$ cat src/rtl/mem_port_arbiter_pkg.sv
// rtl/mem_port_arbiter_pkg.sv - shared types and limits for the fetch/data memory port arbiter
package arb_pkg;

    typedef enum logic [1:0] {
        IDLE   = 2'd0,
        BUSY_I = 2'd1,
        BUSY_D = 2'd2
    } arb_state_t;

    typedef enum logic {
        GNT_FETCH = 1'b0,
        GNT_DATA  = 1'b1
    } grant_t;

    localparam int MEM_LAT_MAX = 4;

    // Clamp a requested latency into the supported 1..MEM_LAT_MAX window
    function automatic int clamp_lat(input int lat);
        if (lat < 1)
            return 1;
        else if (lat > MEM_LAT_MAX)
            return MEM_LAT_MAX;
        else
            return lat;
    endfunction

endpackage

$ cat src/rtl/mem_port_arbiter_if.sv
// rtl/mem_port_arbiter_if.sv - fetch, data and memory-side signal bundle of the port arbiter
interface mem_port_arbiter_if #(
    parameter int ADDR_W = 32,
    parameter int DATA_W = 32
);
    // fetch port
    logic              if_req;
    logic [ADDR_W-1:0] if_addr;
    logic [DATA_W-1:0] if_rdata;
    logic              if_valid;
    // data port
    logic              d_req;
    logic              d_we;
    logic [ADDR_W-1:0] d_addr;
    logic [DATA_W-1:0] d_wdata;
    logic [DATA_W-1:0] d_rdata;
    logic              d_valid;
    // memory port
    logic              mem_en;
    logic              mem_we;
    logic [ADDR_W-1:0] mem_addr;
    logic [DATA_W-1:0] mem_wdata;
    logic [DATA_W-1:0] mem_rdata;
    // hazard-unit stalls
    logic              stall_f_o;
    logic              stall_m_o;

    // Pipeline stages and memory model view
    modport master (
        output if_req, if_addr, d_req, d_we, d_addr, d_wdata, mem_rdata,
        input  if_rdata, if_valid, d_rdata, d_valid,
        input  mem_en, mem_we, mem_addr, mem_wdata, stall_f_o, stall_m_o
    );

    // Arbiter view
    modport slave (
        input  if_req, if_addr, d_req, d_we, d_addr, d_wdata, mem_rdata,
        output if_rdata, if_valid, d_rdata, d_valid,
        output mem_en, mem_we, mem_addr, mem_wdata, stall_f_o, stall_m_o
    );
endinterface

$ cat src/rtl/mem_port_arbiter_lat_timer.sv
// rtl/mem_port_arbiter_lat_timer.sv - loadable latency down-counter with completion flag
import arb_pkg::*;

module arb_lat_timer #(
    parameter int LAT = 1
) (
    input  logic clk,
    input  logic rst,
    input  logic load_i,
    input  logic dec_i,
    output logic done_o
);
    localparam int CNT_W = $clog2(LAT + 1);

    logic [CNT_W-1:0] cnt_q;
    logic [CNT_W-1:0] cnt_d;

    // Load on issue, count down while a transaction is in flight
    always_comb begin
        cnt_d = cnt_q;
        if (load_i)
            cnt_d = CNT_W'(LAT);
        else if (dec_i && (cnt_q != '0))
            cnt_d = cnt_q - CNT_W'(1);
    end

    // Counter register; cleared on reset so an aborted transfer leaves nothing behind
    always_ff @(posedge clk or posedge rst) begin
        if (rst)
            cnt_q <= '0;
        else
            cnt_q <= cnt_d;
    end

    // Completion is the cycle whose decrement lands on zero
    assign done_o = (cnt_q == CNT_W'(1));

endmodule

$ cat src/rtl/mem_port_arbiter.sv
// rtl/mem_port_arbiter.sv - single-port memory arbiter for fetch and load/store (optional ARB_PERF_CNT_EN counters)
import arb_pkg::*;

module mem_port_arbiter #(
    parameter int ADDR_W  = 32,
    parameter int DATA_W  = 32,
    parameter int MEM_LAT = 1
) (
    input  logic clk,
    input  logic reset,
`ifdef ARB_PERF_CNT_EN
    output logic [31:0] conflict_cnt_o,
    output logic [31:0] stall_cnt_o,
`endif
    mem_port_arbiter_if.slave bus
);
    localparam int LAT = clamp_lat(MEM_LAT);

    arb_state_t        state_q, state_d;
    grant_t            last_grant_q, last_grant_d;
    grant_t            grant;
    logic              we_q, we_d;
    logic [DATA_W-1:0] if_rdata_q, if_rdata_d;
    logic [DATA_W-1:0] d_rdata_q, d_rdata_d;
    logic              issue;
    logic              lat_done;
    logic              if_valid;
    logic              d_valid;

    // Data wins a tie unless it won the previous grant
    assign grant = (bus.d_req && (!bus.if_req || (last_grant_q == GNT_FETCH))) ? GNT_DATA : GNT_FETCH;
    // Reset gates the issue strobe so an asserted reset never launches a transfer
    assign issue = (state_q == IDLE) && (bus.if_req || bus.d_req) && !reset;

    arb_lat_timer #(.LAT(LAT)) u_lat_timer (
        .clk    (clk),
        .rst    (reset),
        .load_i (issue),
        .dec_i  (state_q != IDLE),
        .done_o (lat_done)
    );

    // FSM state register
    always_ff @(posedge clk or posedge reset) begin
        if (reset)
            state_q <= IDLE;
        else
            state_q <= state_d;
    end

    // FSM next state: grant from IDLE, return to IDLE in the completion cycle
    always_comb begin
        state_d = state_q;
        case (state_q)
            IDLE:    if (issue) state_d = (grant == GNT_DATA) ? BUSY_D : BUSY_I;
            BUSY_I,
            BUSY_D:  if (lat_done) state_d = IDLE;
            default: state_d = IDLE;
        endcase
    end

    // FSM outputs: memory issue fields and completion pulses
    always_comb begin
        bus.mem_en    = 1'b0;
        bus.mem_we    = 1'b0;
        bus.mem_addr  = '0;
        bus.mem_wdata = '0;
        if_valid      = 1'b0;
        d_valid       = 1'b0;
        if (issue) begin
            bus.mem_en = 1'b1;
            if (grant == GNT_DATA) begin
                bus.mem_we    = bus.d_we;
                bus.mem_addr  = bus.d_addr;
                bus.mem_wdata = bus.d_we ? bus.d_wdata : '0;
            end else begin
                bus.mem_addr  = bus.if_addr;
            end
        end
        if (state_q == BUSY_I && lat_done)
            if_valid = 1'b1;
        if (state_q == BUSY_D && lat_done)
            d_valid = 1'b1;
    end

    // Next values of the side registers: grant history, store flag, captured read data
    always_comb begin
        last_grant_d = last_grant_q;
        we_d         = we_q;
        if_rdata_d   = if_rdata_q;
        d_rdata_d    = d_rdata_q;
        if (issue) begin
            last_grant_d = grant;
            we_d         = (grant == GNT_DATA) && bus.d_we;
        end
        if (if_valid)
            if_rdata_d = bus.mem_rdata;
        if (d_valid && !we_q)
            d_rdata_d = bus.mem_rdata;
    end

    // Side registers
    always_ff @(posedge clk or posedge reset) begin
        if (reset) begin
            last_grant_q <= GNT_FETCH;
            we_q         <= 1'b0;
            if_rdata_q   <= '0;
            d_rdata_q    <= '0;
        end else begin
            last_grant_q <= last_grant_d;
            we_q         <= we_d;
            if_rdata_q   <= if_rdata_d;
            d_rdata_q    <= d_rdata_d;
        end
    end

    assign bus.if_valid  = if_valid;
    assign bus.d_valid   = d_valid;
    // Read data is forwarded in the completion cycle, then held from the capture register
    assign bus.if_rdata  = if_valid ? bus.mem_rdata : if_rdata_q;
    assign bus.d_rdata   = (d_valid && !we_q) ? bus.mem_rdata : d_rdata_q;
    assign bus.stall_f_o = bus.if_req & ~if_valid;
    assign bus.stall_m_o = bus.d_req & ~d_valid;

`ifdef ARB_PERF_CNT_EN
    logic [31:0] conflict_cnt_q, conflict_cnt_d;
    logic [31:0] stall_cnt_q, stall_cnt_d;

    // Saturating counts of tie cycles and stalled cycles
    always_comb begin
        conflict_cnt_d = conflict_cnt_q;
        stall_cnt_d    = stall_cnt_q;
        if ((state_q == IDLE) && bus.if_req && bus.d_req && (conflict_cnt_q != '1))
            conflict_cnt_d = conflict_cnt_q + 32'd1;
        if ((bus.stall_f_o || bus.stall_m_o) && (stall_cnt_q != '1))
            stall_cnt_d = stall_cnt_q + 32'd1;
    end

    // Counter registers
    always_ff @(posedge clk or posedge reset) begin
        if (reset) begin
            conflict_cnt_q <= '0;
            stall_cnt_q    <= '0;
        end else begin
            conflict_cnt_q <= conflict_cnt_d;
            stall_cnt_q    <= stall_cnt_d;
        end
    end

    assign conflict_cnt_o = conflict_cnt_q;
    assign stall_cnt_o    = stall_cnt_q;
`endif

endmodule
$ cat src/flat_wrapper.sv
// flat-port wrapper written by rule: the top's interface ports become plain ports
module mem_port_arbiter_flat 
#(
    parameter int ADDR_W  = 32,
    parameter int DATA_W  = 32,
    parameter int MEM_LAT = 1
)
  (clk, reset, bus_if_req, bus_if_addr, bus_d_req, bus_d_we, bus_d_addr, bus_d_wdata, bus_mem_rdata, bus_if_rdata, bus_if_valid, bus_d_rdata, bus_d_valid, bus_mem_en, bus_mem_we, bus_mem_addr, bus_mem_wdata, bus_stall_f_o, bus_stall_m_o);
  mem_port_arbiter_if #(.ADDR_W(ADDR_W), .DATA_W(DATA_W)) bus_i ();
  input  logic clk;
  input  logic reset;
  input wire logic [$bits(bus_i.if_req)-1:0] bus_if_req;
  input wire logic [$bits(bus_i.if_addr)-1:0] bus_if_addr;
  input wire logic [$bits(bus_i.d_req)-1:0] bus_d_req;
  input wire logic [$bits(bus_i.d_we)-1:0] bus_d_we;
  input wire logic [$bits(bus_i.d_addr)-1:0] bus_d_addr;
  input wire logic [$bits(bus_i.d_wdata)-1:0] bus_d_wdata;
  input wire logic [$bits(bus_i.mem_rdata)-1:0] bus_mem_rdata;
  output wire logic [$bits(bus_i.if_rdata)-1:0] bus_if_rdata;
  output wire logic [$bits(bus_i.if_valid)-1:0] bus_if_valid;
  output wire logic [$bits(bus_i.d_rdata)-1:0] bus_d_rdata;
  output wire logic [$bits(bus_i.d_valid)-1:0] bus_d_valid;
  output wire logic [$bits(bus_i.mem_en)-1:0] bus_mem_en;
  output wire logic [$bits(bus_i.mem_we)-1:0] bus_mem_we;
  output wire logic [$bits(bus_i.mem_addr)-1:0] bus_mem_addr;
  output wire logic [$bits(bus_i.mem_wdata)-1:0] bus_mem_wdata;
  output wire logic [$bits(bus_i.stall_f_o)-1:0] bus_stall_f_o;
  output wire logic [$bits(bus_i.stall_m_o)-1:0] bus_stall_m_o;
  assign bus_i.if_req = bus_if_req;
  assign bus_i.if_addr = bus_if_addr;
  assign bus_i.d_req = bus_d_req;
  assign bus_i.d_we = bus_d_we;
  assign bus_i.d_addr = bus_d_addr;
  assign bus_i.d_wdata = bus_d_wdata;
  assign bus_i.mem_rdata = bus_mem_rdata;
  assign bus_if_rdata = bus_i.if_rdata;
  assign bus_if_valid = bus_i.if_valid;
  assign bus_d_rdata = bus_i.d_rdata;
  assign bus_d_valid = bus_i.d_valid;
  assign bus_mem_en = bus_i.mem_en;
  assign bus_mem_we = bus_i.mem_we;
  assign bus_mem_addr = bus_i.mem_addr;
  assign bus_mem_wdata = bus_i.mem_wdata;
  assign bus_stall_f_o = bus_i.stall_f_o;
  assign bus_stall_m_o = bus_i.stall_m_o;
  mem_port_arbiter #(.ADDR_W(ADDR_W), .DATA_W(DATA_W), .MEM_LAT(MEM_LAT)) u_core (.clk(clk), .reset(reset), .bus(bus_i));
endmodule
$ cat config.mk
export PLATFORM = ihp-sg13g2
export DESIGN_NAME = mem_port_arbiter_flat
export DESIGN_NICKNAME = d
export VERILOG_FILES = /design/src/rtl/mem_port_arbiter_pkg.sv /design/src/rtl/mem_port_arbiter_if.sv /design/src/rtl/mem_port_arbiter_lat_timer.sv /design/src/rtl/mem_port_arbiter.sv /design/src/flat_wrapper.sv
export SDC_FILE = /design/constraint.sdc
export NUM_CORES = 1
export LEC_CHECK = 0
export ABC_AREA = 1
export ABC_CLOCK_PERIOD_IN_PS = 1860
export BUFFER_PORTS_ARGS = -buffer_cell sg13g2_buf_2
export CAP_MARGIN = 40
export CORE_UTILIZATION = 35
export CTS_BUF_LIST = sg13g2_buf_8 sg13g2_buf_16
export CTS_CLUSTER_SIZE = 6
export DETAILED_ROUTE_END_ITERATION = 16
export GPL_TIMING_DRIVEN = 0
export PLACE_DENSITY = 0.63
export SYNTH_ARGS = -nofsm -noshare
export SYNTH_HDL_FRONTEND = slang
export SYNTH_SLANG_ARGS = --single-unit
$ cat constraint.sdc
create_clock -name clk -period 1.86 [get_ports clk]
set_input_delay 0.093 -clock clk [delete_from_list [all_inputs] [get_ports clk]]
set_output_delay 0.093 -clock clk [all_outputs]
set_load 0.03 [all_outputs]
==> metrics, run 1 <==
status=finished with violations; failing checks=max-fanout violations; # rows=36; drc violations=0; register area=3380 um^2; hpwl dp=19200 um; Rel. slew slack=89.2%; clock buffer depth=2; Hold Path Class=in2reg; worst IR drop on VDD=15800 uV; Final Critical Period=1690 ps; H-tree depth=4; Peak Freq=0.591 GHz; Tot Pwr=8.38 mW; DR pass1 iterations=4; most common library cells after synthesis=142 x nand2_1, 73 x inv_1, 69 x dfrbpq_1; WL Metal4=434 um; CTS tree=done; CP required=1770 ps; area grow syn2layout=55.2%; Final Skew=9.56 ps; CP max FO=8; detail-routed via count per cell=5.25; Worst Tran Pin Value=272 ps; core area=18900 um^2; crit path kind=reg2out; Skew-Pair Late Insertion Delay=300 ps; Metal3 wire length=10800 um; mux share of post-synthesis cell area=0%; critical path capture point type=primary output; nets=979; n_diodes=0; Metal2 Wirelength=11900 um; Placed Area=9600 um^2; ranking of synthesized cells by area=dfrbpq_1 49%, nand2_1 15%, inv_1 5.8%; crit path launch type=flip-flop; simple-gate share of the synthesized area=30.4%; Final ANT Viol Nets=0; total global routing track utilization=10.1%; cells after synthesis=500; clk slew on worst S/H paths=30 ps; pin count of the biggest net entering global routing=17; YS warnings=1; Final Max Tran Viols=0; Synth Area per Inst=13.7 um^2; post-layout util=56.0%; Seq/Total Area, Yosys=49.5%; initial antenna violation count=0; max-fanout violation count=1; leakage power=590 nW; top layer in use=Metal5; Max Cap Viol=0; number of buffers created by CTS=17; top-count cell post-synth=nand2_1; via count=4493; # setup viols final=0; routed len/inst=27.0 um; share of post-route cells with drive strength above 1=36.3%; XOR/XNOR Fraction of Synth Area=0%; GP Congestion=0.661; RSZ-0062 raised after global routing=false; Synth Cell Area=6830 um^2; FILL cells=1111; Top Ports=267; Die ar.=30500 um^2; first-pass GRT wire length=34700 um; Root Driver=buf_8; 1st-iter DRT viols=209; period utilisation layout=91.0%; Critical Path AT=1600 ps; Distinct cells, synth=16; final wirelength=23100 um; die height=175 um; setup_tns=0 ps; Synth top area share=49.5%; compound-gate portion of the synthesized area=8.63%; Initial Utilization=36.1%; ys flop type=dfrbpq_1; post-CTS resize count=0; Multi-input gate area=2670 um^2; area leader, netlist=dfrbpq_1; die width=175 um; grt total ovfl=0; design area=10600 um^2; largest family of logic cells by synthesized area=simple AND/OR/NAND/NOR gates; Port Buf Inserts=265; clock sink count=69; Power Density=791 nW/um^2; syn nets=633; tap cells=0; final hold vios=0; FF+latch count, synth=69; vias in the first global route=4709
logic make-up (layout without fill, tap and decap cells):
group / after synthesis / in the layout
buf+inv: 116 / 471
flops: 69 / 69
simple gates: 250 / 250
compound gates: 65 / 65
worst max-delay path: stages, from the launching register on:
cell and delay, ps:
dfrbpq_1 200, inv_1 60, nor2_1 80, nand2_1 70, buf_2 100, buf_1 170
buf_4 130, buf_1 170, o21ai_1 160, buf_2 160
registers in the layout, indices dropped and copies added (netlist names):
name                       flops
u_core.d_rdata_q              32
u_core.if_rdata_q             32
u_core.state_q                 2
u_core.last_grant_q            1
u_core.u_lat_timer.done_o      1
u_core.we_q                    1
where the power goes:
group | internal, mW | switching [mW]
clock | 1.30 | 0.564
combinational | 1.07 | 2.31
sequential | 3.01 | 0.118
total | 5.39 | 2.99
routing by layer:
layer,vias up,GRT usage [%]
Metal2,2036,24.5
Metal1,2366,-
Metal5,-,0
Metal3,89,16.5
Metal4,2,0.0890
area by class of cell:
class / instances / area share, %
Clock inverter: 11 / 0.565
Inverter: 74 / 3.82
Buffer: 42 / 3.61
Multi-Input combinational cell: 315 / 25.1
Clock buffer: 17 / 7.07
Sequential cell: 69 / 31.9
Timing Repair Buffer: 327 / 27.9
stage by stage:
stage / hold WS (ps) / std cells / setup WS [ps]
3_5_place_dp: 285 / 815 / 444
5_1_grt: 2.48 / 855 / 12.1
4_1_cts: 3.30 / 855 / 112
2_1_floorplan: 271 / 500 / 355
3_3_place_gp: 284 / 765 / -211
6_report: 9.15 / 855 / 167
worst paths after layout:
path / start / end / slack [ps] / cells past startpoint
max: u_core.state_q[0] / bus_if_rdata[0] / 170 / 9
min: bus_mem_rdata[29] / u_core.if_rdata_q[29] / 9 / 3
max reg2reg: u_core.state_q[0] / u_core.if_rdata_q[0] / 560 / 8
min reg2reg: u_core.d_rdata_q[30] / u_core.d_rdata_q[30] / 290 / 2
max in group asynchronous: reset / u_core.d_rdata_q[22] / 900 / 6
min in group asynchronous: reset / u_core.last_grant_q / 160 / 3
layout by cell type (no fill, tap or decap), drive strengths merged:
master	instances
a21oi	32
buf	374
dfrbpq	69
dlygate4sd3	12
inv	85
nand2	144
nand3	34
nand4	32
nor2	4
nor2b	2
nor3	34
o21ai	33
repair_timing:
item                                   4_1_cts  5_1_grt
setup buffers                                0        0
hold buffers                                12        0
endpoints found under the hold margin       14        0
(Power assumes the default switching activity.)
==> inputs of run 2 (changes only) <==
- SYNTH_HIERARCHICAL: unset -> 1
==> run 2 against run 1 <==
Compared with the run above:
- the flow still finishes with violations (max-fanout violations)
- synthesized area grew 0.21%
- power grew 0.54%
- register-to-register slack lost 120 ps
- clock power is essentially flat
- highest routed layer is now Metal4
==> metrics, run 2 <==
Seq/Total Area, Yosys=49.4%; Critical Path AT=1650 ps; core area=18900 um^2; Die ar.=30600 um^2; post-layout util=56.5%; GP Congestion=0.680; clk slew on worst S/H paths=30 ps; commonest non-fill, non-tap cell in the layout=buf_2; Synth Area per Inst=13.6 um^2; max-fanout violation count=1; CTS tree=done; die width=175 um; clock buffer depth=2; Root Driver=buf_8; tap cells=0; failing checks=max-fanout violations; Final Max Tran Viols=0; setup_tns=0 ps; WHS=16.1 ps; crit path kind=reg2out; cell mode on critical path=buf_1; Cell Chain, Critical Path=buf_1 > nand2_1 > buf_4 > buf_1 > buf_2 > buf_1 > o21ai_1 > buf_2; Rel. slew slack=88.1%; share of post-route cells with drive strength above 1=35.6%; nets=988; Skew-Pair Late Insertion Delay=300 ps; worst IR drop on VDD=17400 uV; ys flop type=dfrbpq_1; ranking of synthesized cells by area=dfrbpq_1 49%, nand2_1 15%, inv_1 5.9%; period utilisation layout=93.9%; hpwl dp=19600 um; number of buffers created by CTS=17; design area=10700 um^2; drc violations=0; via count=4699; CP max FO=8; slowest CP cell=o21ai_1; Final Skew=20.2 ps; pin count of the biggest net entering global routing=17; clock sink count=69; area grow syn2layout=56.2%; most common library cells after synthesis=141 x nand2_1, 74 x inv_1, 69 x dfrbpq_1; 1st-iter DRT viols=172; Placed Area=9600 um^2; Hold Path Class=in2reg; YS warnings=5; Initial Utilization=36.1%; # rows=36; syn nets=637; final wirelength=23800 um; Largest stage delay, worst path=190 ps; critical path capture point type=primary output; Setup WS post-layout=113 ps; Synth top area share=49.4%; crit path launch type=flip-flop; CP required=1770 ps; total global routing track utilization=10.2%; first-pass GRT wire length=35200 um; largest registers=u_core/d_rdata_q x32, u_core/if_rdata_q x32, u_core/state_q x2; n_diodes=0; leakage power=590 nW; Final Critical Period=1750 ps; detail-routed via count per cell=5.44; Tot Pwr=8.43 mW; critical path's top delay family=buffers and inverters; FF+latch count, synth=69; final hold vios=0; Worst Tran Pin Value=299 ps; vias in the first global route=4718; DR pass1 iterations=4; commonest non-fill, non-tap cells in the layout=278 x buf_2, 141 x nand2_1, 85 x inv_1; die height=175 um; dpl ws=386 ps; Synth Cell Area=6850 um^2; Port Buf Inserts=265; Distinct cells, synth=17; fin cells=864; initial antenna violation count=0; Top Ports=267; H-tree depth=4; area leader, netlist=dfrbpq_1; placed insts=817; Power Density=788 nW/um^2; Peak Freq=0.572 GHz; WP buf/inv=6; grt total ovfl=0; Max Cap Viol=0; cells after synthesis=504; # setup viols final=0; top-count cell post-synth=nand2_1; status=finished with violations; routed len/inst=27.6 um; RSZ-0062 raised after global routing=false; Final ANT Viol Nets=0
-- run 2: kinds of logic after synthesis --
group | after synthesis | synth area share (%)
buf+inv | 118 | 11.4
simple gates | 253 | 30.7
flops | 69 | 49.4
compound gates | 64 | 8.48
-- run 2: path summary, 6_finish.rpt --
kind | startpoint | endpoint | slack [ps] | depth (start not counted)
setup reg to reg | u_core/u_lat_timer/done_o | u_core/if_rdata_q[8] | 440 | 8
hold / removal | bus_mem_rdata[18] | u_core/if_rdata_q[18] | 20 | 3
hold reg to reg | u_core/u_lat_timer/done_o | u_core/u_lat_timer/done_o | 290 | 2
min in group asynchronous | reset | u_core/u_lat_timer/done_o | 40 | 2
setup / recovery | u_core/u_lat_timer/done_o | bus_if_rdata[1] | 110 | 8
max in group asynchronous | reset | u_core/if_rdata_q[14] | 970 | 5
-- run 2: where the power goes --
part           internal, mW  total (mW)  switching (mW)
clock network          1.30        1.85           0.542
registers              3.01        3.13           0.121
logic                  1.08        3.45            2.37
-- run 2: repair_timing --
item,4_1_cts,5_1_grt
setup endpoints to repair,0,7
setup buffers,0,1
hold buffers,7,9
hold endpoints to repair,7,13
resized for setup,0,1
-- run 2: per-layer routing --
layer | global-route usage [%] | up-vias | wire [um]
Metal5 | 0 | - | 0
Metal4 | 0 | 0 | 455
Metal3 | 16.5 | 103 | 10800
Metal2 | 25.3 | 2216 | 12500
Metal1 | - | 2380 | -
-- run 2: final cells by class --
| class | count | area (um^2) |
|---|---|---|
| Fill cell | 1098 | 8250 |
| Sequential cell | 69 | 3380 |
| Timing Repair Buffer | 332 | 3040 |
| Multi-Input combinational cell | 317 | 2690 |
| Clock buffer | 17 | 749 |
| Inverter | 76 | 417 |
| Buffer | 42 | 365 |
| Clock inverter | 11 | 59.9 |
-- run 2: worst min-delay path, stage by stage --
cell and delay [ps]:
buf_2 60, inv_1 30, o21ai_1 70
==> inputs of run 3 (changes only) <==
==> constraint.sdc (replaced) <==
create_clock -name clk -period 1.86 [get_ports clk]
set_input_delay 0.186 -clock clk [delete_from_list [all_inputs] [get_ports clk]]
set_output_delay 0.186 -clock clk [all_outputs]
set_load 0.03 [all_outputs]
==> run 3 against run 2 <==
Compared with the run above:
- the run still ends with max-fanout violations unresolved
- global-route usage shrank 0.055 points
- clock skew is essentially flat
- combinational power is essentially flat
- clock power is essentially flat
- clock-buffer cell count is the same
- die area is the same
- non-clock buffer count shrank 16
- critical path type unchanged
==> metrics, run 3 (synthesized netlist as in run 2, its figures left out) <==
# rows=36; P_sw=3.02 mW; CP max FO=8; Initial Utilization=36.1%; number of buffers created by CTS=17; clock sink count=69; first-pass GRT wire length=34900 um; GP Congestion=0.680; H-tree depth=4; crit path launch type=flip-flop; Root Driver=buf_8; Tot Pwr=8.39 mW; total global routing track utilization=10.1%; die height=175 um; core area=18900 um^2; n_diodes=0; # setup viols final=0; CTS tree=done; commonest non-fill, non-tap cells in the layout=279 x buf_2, 141 x nand2_1, 85 x inv_1; Final Critical Period=1730 ps; vias in the first global route=4686; switching part of the total=35.9%; final hold vios=0; Hold Path Class=in2reg; initial antenna violation count=0; leakage power=600 nW; Power Density=804 nW/um^2; worst reg2reg path depth=9; Peak Freq=0.579 GHz; CP required=1670 ps; via count=4593; worst IR drop on VDD=16800 uV; failing checks=max-fanout violations; Critical Path AT=1540 ps; Cells on Worst Hold Path=3; Top Ports=267; setup_tns=0 ps; Hold-fix buffers, CTS=0; DR pass1 iterations=4; final wirelength=23500 um; placed insts=817; Die ar.=30600 um^2; commonest non-fill, non-tap cell in the layout=buf_2; share of post-route cells with drive strength above 1=36.4%; area grow syn2layout=52.4%; Max Cap Viol=0; Sequential Power Share=37.3%; fin cells=848; nets=972; Pint=5.38 mW; max-fanout violation count=1; clock buffer depth=2; tap cells=0; detail-routed via count per cell=5.42; largest registers=u_core/d_rdata_q x32, u_core/if_rdata_q x32, u_core/state_q x2; die width=175 um; WHS=90.5 ps; crit path kind=reg2out; combinational fraction of design power=40.8%; Final Skew=20.3 ps; Worst Tran Pin Value=304 ps; critical path capture point type=primary output; status=finished with violations; FILL cells=1120; drc violations=0; period utilisation layout=92.9%; 1st-iter DRT viols=186; Port Buf Inserts=265; part of the power in the clock network=21.9%; Rel. slew slack=87.9%; Final ANT Viol Nets=0; grt total ovfl=0; clk slew on worst S/H paths=30 ps; hpwl dp=19600 um; Final Max Tran Viols=0; routed len/inst=27.7 um; RSZ-0062 raised after global routing=false; Skew-Pair Late Insertion Delay=300 ps; pin count of the biggest net entering global routing=17
## run 3: timing repair
action | in CTS | in global routing
cloned | 0 | 0
setup buffers | 0 | 1
endpoints found under the setup margin | 7 | 9
pin swaps | 0 | 2
endpoints found under the hold margin | 0 | 0
resized for setup | 1 | 1
## run 3: final cells by class
cell class / count / area, um^2 / share of cell area [%]
plain buffers: 42 / 367 / 3.51
clock inverters: 11 / 59.9 / 0.574
repair buffers: 316 / 2780 / 26.6
flip-flops and latches: 69 / 3380 / 32.4
clock buffers: 17 / 749 / 7.18
multi-input cells: 317 / 2690 / 25.7
inverters: 76 / 417 / 4.00
## run 3: routing by layer
layer / global-route usage, % / routed length, um
Metal5: 0 / 0
Metal4: 0 / 454
Metal3: 16.4 / 10800
Metal2: 25.1 / 12300
## run 3: metrics by stage
stage	utilization [%]	setup WS (ps)	cell area [um^2]
after global routing	55.1	0.447	10400
final	55.1	132	10400
after global placement	48.8	-284	9250
after detailed placement	50.7	274	9600
after CTS	55.0	57.2	10400
after floorplan	-	278	6850
## run 3: final timing paths
check	from	slack (ps)	end
worst max-delay path	u_core/state_q[0]	130	bus_if_rdata[8]
worst min-delay path	bus_mem_rdata[25]	90	u_core/if_rdata_q[25]
worst max register to register	u_core/state_q[0]	550	u_core/if_rdata_q[8]
worst min register to register	u_core/u_lat_timer/done_o	290	u_core/u_lat_timer/done_o
max in group asynchronous	reset	880	u_core/if_rdata_q[14]
min in group asynchronous	reset	130	u_core/u_lat_timer/done_o
## run 3: power groups by stage
stage               clock network, mW  registers [mW]  logic, mW
floorplan                           0            3.13       2.03
global placement                    0            3.15       3.27
detailed placement                  0            3.16       3.42
CTS                              1.86            3.14       3.45
global route                     1.93            3.17       3.72
finish                           1.84            3.13       3.42
## run 3: critical path: stages (launching register included)
cell      delay [ps]
dfrbpq_1         200
inv_1             60
nor2_1            80
nand2_1           80
buf_4             90
buf_2            130
buf_2            120
buf_1            150
o21ai_1          190
buf_2            160
